[src/rtl/nonce_word_streamer.sv]
// Nonce search sequencer: captures a seed, streams 9-word messages (8 seed words + nonce)
// into the hash core and steps the nonce until a hit or the nonce space runs out.
module nonce_word_streamer #(
  parameter logic [31:0] MaxNonce = 32'hFFFF_FFFF
) (
  input  logic         clk_i,
  input  logic         rst_ni,
  input  logic         start_i,
  input  logic         abort_i,
  output logic         lfsr_enable_o,
  input  logic [287:0] random_sequence_i,
  input  logic         done_creating_sequence_i,
  output logic [31:0]  word_data_o,
  output logic         word_valid_o,
  input  logic         word_ready_i,
  output logic         word_first_o,
  output logic         word_last_o,
  input  logic         result_valid_i,
  input  logic         result_hit_i,
  output logic [31:0]  nonce_out_o,
  output logic [31:0]  found_nonce_o,
  output logic         success_o,
  output logic         exhausted_o,
  output logic         busy_o
);

  typedef enum logic [2:0] {
    StIdle,
    StWaitSeed,
    StSend,
    StWaitResult,
    StFound,
    StExhausted
  } state_e;

  state_e state_q, state_d;

  // Word 0 of the message is the top word of the seed, so it lives in seed_q[7].
  logic [7:0][31:0] seed_q, seed_d;
  logic [31:0]      nonce_q, nonce_d;
  logic [31:0]      found_q, found_d;
  logic [3:0]       idx_q, idx_d;
  logic             success_q, success_d;
  logic             exhausted_q, exhausted_d;

  logic             xfer;
  logic             last_word;
  logic             out_of_nonces;
  logic             unused_nonce_slot;

  // The upstream nonce slot is always zero and is replaced by our own counter.
  assign unused_nonce_slot = ^random_sequence_i[31:0];

  assign xfer          = (state_q == StSend) && word_ready_i;
  assign last_word     = (idx_q == 4'd8);
  assign out_of_nonces = (nonce_q == MaxNonce);

  // State register
  always_ff @(posedge clk_i or negedge rst_ni) begin
    if (!rst_ni) begin
      state_q <= StIdle;
    end else begin
      state_q <= state_d;
    end
  end

  // Next-state logic; abort outranks start and verdicts
  always_comb begin
    state_d = state_q;
    if (abort_i) begin
      state_d = StIdle;
    end else begin
      case (state_q)
        StIdle, StFound, StExhausted: begin
          if (start_i) state_d = StWaitSeed;
        end
        StWaitSeed: begin
          if (done_creating_sequence_i) state_d = StSend;
        end
        StSend: begin
          if (xfer && last_word) state_d = StWaitResult;
        end
        StWaitResult: begin
          if (result_valid_i) begin
            if (result_hit_i) begin
              state_d = StFound;
            end else if (out_of_nonces) begin
              state_d = StExhausted;
            end else begin
              state_d = StSend;
            end
          end
        end
        default: state_d = StIdle;
      endcase
    end
  end

  // Datapath registers
  always_ff @(posedge clk_i or negedge rst_ni) begin
    if (!rst_ni) begin
      seed_q      <= '0;
      nonce_q     <= '0;
      found_q     <= '0;
      idx_q       <= '0;
      success_q   <= 1'b0;
      exhausted_q <= 1'b0;
    end else begin
      seed_q      <= seed_d;
      nonce_q     <= nonce_d;
      found_q     <= found_d;
      idx_q       <= idx_d;
      success_q   <= success_d;
      exhausted_q <= exhausted_d;
    end
  end

  always_comb begin
    seed_d      = seed_q;
    nonce_d     = nonce_q;
    found_d     = found_q;
    idx_d       = idx_q;
    success_d   = success_q;
    exhausted_d = exhausted_q;
    if (abort_i) begin
      nonce_d     = '0;
      idx_d       = '0;
      success_d   = 1'b0;
      exhausted_d = 1'b0;
    end else begin
      case (state_q)
        StIdle, StFound, StExhausted: begin
          if (start_i) begin
            found_d     = '0;
            success_d   = 1'b0;
            exhausted_d = 1'b0;
          end
        end
        StWaitSeed: begin
          if (done_creating_sequence_i) begin
            seed_d  = random_sequence_i[287:32];
            nonce_d = '0;
            idx_d   = '0;
          end
        end
        StSend: begin
          if (xfer) idx_d = idx_q + 4'd1;
        end
        StWaitResult: begin
          if (result_valid_i) begin
            if (result_hit_i) begin
              found_d   = nonce_q;
              success_d = 1'b1;
            end else if (out_of_nonces) begin
              exhausted_d = 1'b1;
            end else begin
              nonce_d = nonce_q + 32'd1;
              idx_d   = '0;
            end
          end
        end
        default: ;
      endcase
    end
  end

  // Outputs decoded from the current state only, so an async reset clears them at once
  always_comb begin
    word_valid_o  = 1'b0;
    word_data_o   = '0;
    word_first_o  = 1'b0;
    word_last_o   = 1'b0;
    lfsr_enable_o = 1'b0;
    busy_o        = 1'b0;
    case (state_q)
      StWaitSeed: begin
        lfsr_enable_o = 1'b1;
        busy_o        = 1'b1;
      end
      StSend: begin
        busy_o       = 1'b1;
        word_valid_o = 1'b1;
        word_first_o = (idx_q == 4'd0);
        word_last_o  = last_word;
        word_data_o  = last_word ? nonce_q : seed_q[3'd7 - idx_q[2:0]];
      end
      StWaitResult: begin
        busy_o = 1'b1;
      end
      default: ;
    endcase
  end

  assign nonce_out_o   = nonce_q;
  assign found_nonce_o = found_q;
  assign success_o     = success_q;
  assign exhausted_o   = exhausted_q;

endmodule

[config.mk]
export PLATFORM = asap7
export DESIGN_NAME = nonce_word_streamer
export DESIGN_NICKNAME = d
export VERILOG_FILES = /design/src/rtl/nonce_word_streamer.sv
export SDC_FILE = /design/constraint.sdc
export NUM_CORES = 1
export LEC_CHECK = 0
export BUFFER_PORTS_ARGS = -buffer_cell BUFx2_ASAP7_75t_R
export CAP_MARGIN = 10
export CELL_PAD_IN_SITES_DETAIL_PLACEMENT = 1
export CELL_PAD_IN_SITES_GLOBAL_PLACEMENT = 2
export CORE_UTILIZATION = 34
export CORNER = BC
export CTS_BUF_LIST = BUFx8_ASAP7_75t_R
export DETAILED_ROUTE_END_ITERATION = 16
export PLACE_DENSITY_LB_ADDON = 0.05
export SLEW_MARGIN = 20
export SYNTH_ARGS = -nofsm -noshare
export SYNTH_HDL_FRONTEND = slang
export SYNTH_SLANG_ARGS = --single-unit
[constraint.sdc]
# times in ps, capacitances in fF
create_clock -name clk_i -period 240 [get_ports clk_i]
set_input_delay 48 -clock clk_i [delete_from_list [all_inputs] [get_ports clk_i]]
set_output_delay 48 -clock clk_i [all_outputs]
set_load 1 [all_outputs]
==> impl_results.md, run 1 <==
- Pleak: 0.180 uW
- Crit. End Element: output port
- Share of cells above drive strength 1: approximately 36%
- Switch share: between 30% and 40%
- Drt first pass iters: 5
- Maxcap violations: 0
- Clk pwr share: roughly 18%
- Max VDD drop: just over 7 mV
- Worst-Skew Late Latency: 65 ps
- YS warnings: 1
- Synth Cell Area: 256 um2
- Rel. slew slack: 56.2%
- IO Port Bufs: around 370
- Root Driver: BUFx8
- Width of the die: just under 30 um
- Post-route insts no fill: 3117
- Data required time of the worst path: between 150 and 200 ps
- HP Class: primary input to flop
- RSZ-0062 raised after global routing: true
- Pwr Density: about 29000 mW/mm2
- # DRC: 0
- Core area: between 700 and 800 um2
- Status: finished with violations
- CTS tree: built
- Io pins: between 300 and 400
- M3 Resource Use GR: 24.0%
- Pin count of the biggest net entering global routing: 79
- Min Tclk post-route: roughly 330 ps
- GR M4 Demand/Resource: under 10%
- Vias in the first global route: around 20k
- Cell taking the most area after synthesis: DFFASRHQNx1
- Pre-CTS setup slack: -16.5 ps
- Cells after Synth: between 1.5k and 2k
- Yosys top cell area share: around 49%
- Clock input transition at the sequential cells of the worst setup and hold paths: 12 ps
- GR Util M2: around a quarter
- CTS Sinks: between 300 and 400
- Comb power frac: 44.7%
- CP Launch Type: flop
- Initial core utilization: around a third
- Cell variety after synth: 37
- Via Count: 21.1k
- Gr ovfl total: 0
- WS Path Type: flop to output port
- Die area: 867 um2
- Die Span Y: 29.4 um
- Diode count: 0
- R2R Setup Slk: -4 ps
- Hold Violations, Final: 0
- Final WL: 8210 um
- Final WS setup: -86.1 ps
- R2r startpoint: state_q[2]
- Power share of the sequential group: a little under two fifths
- Worst r2r dst: seed_q[138]
- R2R cell count: 7
- Synth-to-Final Area Change: 33.8%
- Placed cells: 2746
- Top cells by area, synth: DFFASRHQNx1, AO21x1, NOR2x1, OA211x2, NAND2x1
- FP Rows: between 100 and 150
- Internal power: 6410 uW
- Clk buf depth: 3
- Total CTS buffers: between 40 and 50
- Worst EP arrival: between 200 and 300 ps
- First-pass GRT wire length: about 12000 um
- Final setup violation count: 47
- Flops & latches, synth: 329
- Final Net Count: ~3.1k
- Ys flop type: DFFASRHQNx1
- Max frequency: approximately 3.1 GHz
- Via density: 6.77
- Violated checks: negative setup slack
- Fin crit share: 136%
- Routed len/inst: 2.63 um
- Most numerous cell in the Yosys netlist: DFFASRHQNx1
- NetSw: roughly 3600 uW
- 1st-iter DRT viols: 555
- Crit path from: idx_q[0]
- Max FO, Critical Path: 23
- Fill cells: ~5.1k
- Sequential-to-total area share from yosys stat: slightly below 50%
- Worst Setup EP: word_data_o[1]
- Worst-Margin Slew: approximately 140 ps
- ANT nets after route: 0
- Commonest cells in the synthesized netlist: DFFASRHQNx1, AO21x1, NOR2x1
- Slew Viols, Final: 0
- Ys async rst share: 100%
- Clock Skew: 3.92 ps
- HPWL after detailed placement: between 6000 and 7000 um
- Most Crowded Layer GR: M2
- Htree depth: 2
- GPL Wtd Cong: 0.568
- Mapped Avg Cell Area: around 0.14 um2
- Tot GR Track Use: between 10 and 15%
[sequential cells by signal, summed over array words and instances, names as in the netlist]
name           count
found_nonce_o     32
success_o          1
seed_q           256
state_q            3
exhausted_o        1
idx_q              4
nonce_out_o       32
[layer usage]
layer	wire length, um	vias up
M1	-	7774
M2	3200	12045
M3	4170	1007
M4	532	261
M5	306	0
M6	0	0
M7	0	-
[worst min-delay path by stage]
stage                                      start           endpoint  slack, ps  depth (start not counted)
after detailed placement       found_nonce_o[20]  found_nonce_o[20]         39                          1
after CTS                  random_sequence_i[63]         seed_q[31]       0.04                          3
after global placement         found_nonce_o[20]  found_nonce_o[20]         38                          1
after global routing      random_sequence_i[143]        seed_q[111]        0.1                          3
final                      random_sequence_i[63]         seed_q[31]          7                          3
after floorplan                           rst_ni        exhausted_o         31                          0
[metrics by stage]
| stage | instance area [um2] | util [%] | hold WS, ps | setup TNS [ps] | total power, uW |
|---|---|---|---|---|---|
| after floorplan | 271 | - | 31.1 | -99.2 | 7140 |
| after global placement | 308 | 41.2 | 38.5 | -448 | 7950 |
| after detailed placement | 308 | 41.2 | 38.7 | -464 | 7990 |
| after CTS | 340 | 45.6 | 0.0375 | -2726 | 9950 |
| after global routing | 343 | 45.9 | 0.0973 | -3065 | 10300 |
| final | 343 | 45.9 | 6.72 | -2660 | 9960 |
[critical path, cell delays in order (launching register included)]
cell	delay, ps
DFFASRHQNx1	42
BUFx10	25
BUFx24	26
NAND2x1	8
OA211x2	29
OR3x1	23
NAND2x1	14
OAI22x1	12
BUFx2	18
[power by group through the flow]
stage / clock, uW / combinational, uW / sequential [uW]
5_1_grt: 1850 / 4670 / 3820
2_1_floorplan: 0 / 3420 / 3720
3_5_place_dp: 0 / 4180 / 3800
6_report: 1750 / 4450 / 3760
4_1_cts: 1780 / 4400 / 3760
3_3_place_gp: 0 / 4150 / 3790
[cell type report]
type	count	area, um2	area share [%]
Tie cell	329	14.4	4.20
Sequential cell	329	125	36.4
Multi-Input combinational cell	1135	111	32.5
Timing Repair Buffer	790	65.7	19.2
Tap cell	253	7.38	2.15
Inverter	210	9.27	2.71
Clock inverter	20	0.948	0.277
Clock buffer	51	8.92	2.60
[placed cells by master, fill, tap and decap left out, drive strengths merged]
| cell type | count |
|---|---|
| BUF | 841 |
| DFFASRHQN | 329 |
| TIEHI | 329 |
| AO21 | 277 |
| NOR2 | 277 |
| INV | 230 |
| NAND2 | 176 |
| OA211 | 134 |
| OR3 | 88 |
| OAI22 | 74 |
| OR4 | 18 |
| AOI21 | 11 |
| AND4 | 11 |
| OA21 | 10 |
| AND3 | 10 |
| OR2 | 10 |
| OAI21 | 9 |
| AND2 | 6 |
| OR5 | 6 |
| AO221 | 6 |
| NOR3 | 3 |
| AO32 | 2 |
| AND5 | 2 |
| XNOR2 | 1 |
| OA22 | 1 |
| AO222 | 1 |
| OA221 | 1 |
| NAND3 | 1 |
[cells by family after synthesis]
kind of cell	synth area share, %
AOI/OAI and AO/OA	21.7
xor gates and xnor gates	0.0626
buffers and inverters	8.24
DFF	48.7
other	0.0171
and+or+nand+nor	21.2
[timing repair]
item | CTS | global route
cloned | 4 | 0
hold buffers | 271 | 0
pin swaps | 20 | 23
resized for setup | 32 | 32
hold endpoints to repair | 301 | 0
setup buffers | 13 | 15
setup endpoints to repair | 49 | 74
No activity file was read; power rests on OpenSTA's default activity.
==> inputs of run 2 (changes only) <==
Settings changed: SKIP_CTS_REPAIR_TIMING set to 1.
==> run 2 against run 1 <==
Net effect: the flow still finishes with violations (negative setup slack); die area stayed put; critical path depth decreased by 1; cell count is 0.38% lower; sequential power hardly changed; final area decreased by 0.23%; setup slack worse by 4.8 ps; maximum frequency down 1.4%; sequential share of layout area up 0.085 points; first-iteration DRC count down 3.6%; non-clock buffer count shrank 12; global-route usage decreased by 0.46 points; critical path type unchanged; critical endpoint is now word_data_o[8]; highest routed layer unchanged.
==> impl_results.md, run 2 (synthesized netlist as in run 1, its figures left out) <==
- Status: finished with violations
- Violated checks: negative setup slack
- CTS tree: built
- Die area: 867 um2 (unchanged)
- Final WS setup: -90.9 ps (-4.78 ps)
- Most frequent cells in the layout: BUFx2, DFFASRHQNx1, TIEHIx1, AO21x1, NOR2x1
- Rel. slew slack: 57.7% (+1.5 points)
- # DRC: 0 (unchanged)
- Gr ovfl total: 0 (unchanged)
- Worst-Margin Slew: 135 ps (-4.81 ps)
- Clock input transition at the sequential cells of the worst setup and hold paths: 12 ps (about the same)
- Core area: 747 um2 (unchanged)
- Worst-Skew Late Latency: 65 ps (about the same)
- Min Tclk post-route: 331 ps (+4.78 ps)
- Largest register FFs: 256 (unchanged)
- Synth-to-Final Area Change: 33.5%
- Pwr Total: 9940 uW (-0.20%)
- M4 Wirelength: 538 um (+1.1%)
- GPL Wtd Cong: 0.568 (unchanged)
- Die Span Y: 29.4 um (unchanged)
- Width of the die: 29.4 um (unchanged)
- ANT nets after route: 0 (unchanged)
- Hold Violations, Final: 0 (unchanged)
- Clock Skew: 4.08 ps (+0.156 ps)
- Via Count: 20.9k (-0.95%)
- Maxcap violations: 0 (unchanged)
- 1st-iter DRT viols: 535 (-3.6%)
- Tot GR Track Use: 10.8% (-0.46 points)
- Final Net Count: 3121 (-0.38%)
- Max VDD drop: 7.21 mV (-0.62%)
- IO Port Bufs: 366 (unchanged)
- Length of routed wiring on M2: 3200 um (about the same)
- Slew Viols, Final: 0 (unchanged)
- Pwr Density: 29100 mW/mm2 (about the same)
- HPWL after detailed placement: 6110 um (unchanged)
- Io pins: 399 (unchanged)
- Commonest non-fill, non-tap cell in the layout: BUFx2
- Root Driver: BUFx8
- Initial core utilization: 34.3% (unchanged)
- CP Launch Type: flop
- First-pass GRT wire length: 11400 um (-4.7%)
- Routed len/inst: 2.64 um (+0.41%)
- Fin crit share: 138% (+2.0 points)
- HP Class: primary input to flop
- Hold WS: 6.41 ps (-0.304 ps)
- Crit. End Element: output port
- Placed cells: 2746 (unchanged)
- Pre-CTS setup slack: -16.5 ps (unchanged)
- Vias in the first global route: 18.7k (-7.7%)
- Max frequency: 3.02 GHz (-1.4%)
- Data required time of the worst path: 192 ps (about the same)
- Via density: 6.73 (-0.57%)
- Worst hold stages: 3 (unchanged)
- Worst EP arrival: 283 ps (+5 ps)
- Max FO, Critical Path: 24 (+4.3%)
- CTS Sinks: 329 (unchanged)
- Post-layout util: 45.8% (-0.11 points)
- Drt first pass iters: 4 (-1)
- Htree depth: 2 (unchanged)
- Post-route insts no fill: 3105 (-0.38%)
- Most flop-heavy register: seed_q
- WS Path Type: flop to output port
- Clk buf depth: 3 (unchanged)
- Diode count: 0 (unchanged)
- RSZ-0062 raised after global routing: true
- Final WL: 8210 um (about the same)
- Share of cells above drive strength 1: 36.3% (-0.13 points)
- R2R cell count: 7 (unchanged)
- Total CTS buffers: 42 (unchanged)
- WL M3: 4160 um (-0.41%)
- Pleak: 0.180 uW (-0.11%)
- Pin count of the biggest net entering global routing: 79 (unchanged)
- Final setup violation count: 42 (-11%)
- FP Rows: 101 (unchanged)
[run 2: critical path, stage by stage, from the launching register on]
cell and delay (ps):
DFFASRHQNx1 50, BUFx3 23, BUFx12f 15, OA211x2 41
OR3x1 29, NAND2x1 17, OAI22x1 11, BUFx3 16
[run 2: metrics by stage]
stage	setup TNS [ps]	instance area (um2)
final	-2770	342
after global routing	-3224	342
after CTS	-2969	317
after detailed placement	-464	308
after global placement	-448	308
after floorplan	-99.2	271
[run 2: final timing paths]
kind	from	endpoint	slack (ps)
min in group asynchronous	rst_ni	seed_q[204]	10
min	random_sequence_i[84]	seed_q[52]	6
max	idx_q[1]	word_data_o[8]	-91
min reg2reg	found_nonce_o[14]	found_nonce_o[14]	39
max in group asynchronous	rst_ni	seed_q[103]	115
max reg2reg	nonce_out_o[2]	nonce_out_o[24]	-7
[run 2: final cells by class]
class,count,area (um2)
timing repair buffer,778,64.9
tie,329,14.4
tap,253,7.38
sequential,329,125
clock buffer,51,8.92
clock inverter,20,0.948
fill,5078,405
multi-input combinational,1135,111
inverter,210,9.27
[run 2: layer usage]
metal | part of all wire (%) | global-route usage, % | vias up
M5 | 3.9 | 2.65 | 0
M2 | 39 | 24.8 | 11866
M7 | 0 | 0 | -
M3 | 51 | 22.7 | 995
M6 | 0 | 0 | 0
M1 | - | - | 7750
M4 | 6.6 | 2.60 | 276
[run 2: power breakdown]
| group | switching [uW] | internal, uW | leakage, uW |
|---|---|---|---|
| logic | 2080 | 2350 | 0.135 |
| registers | 687 | 3070 | 0.0369 |
| clock network | 774 | 975 | 0.00817 |
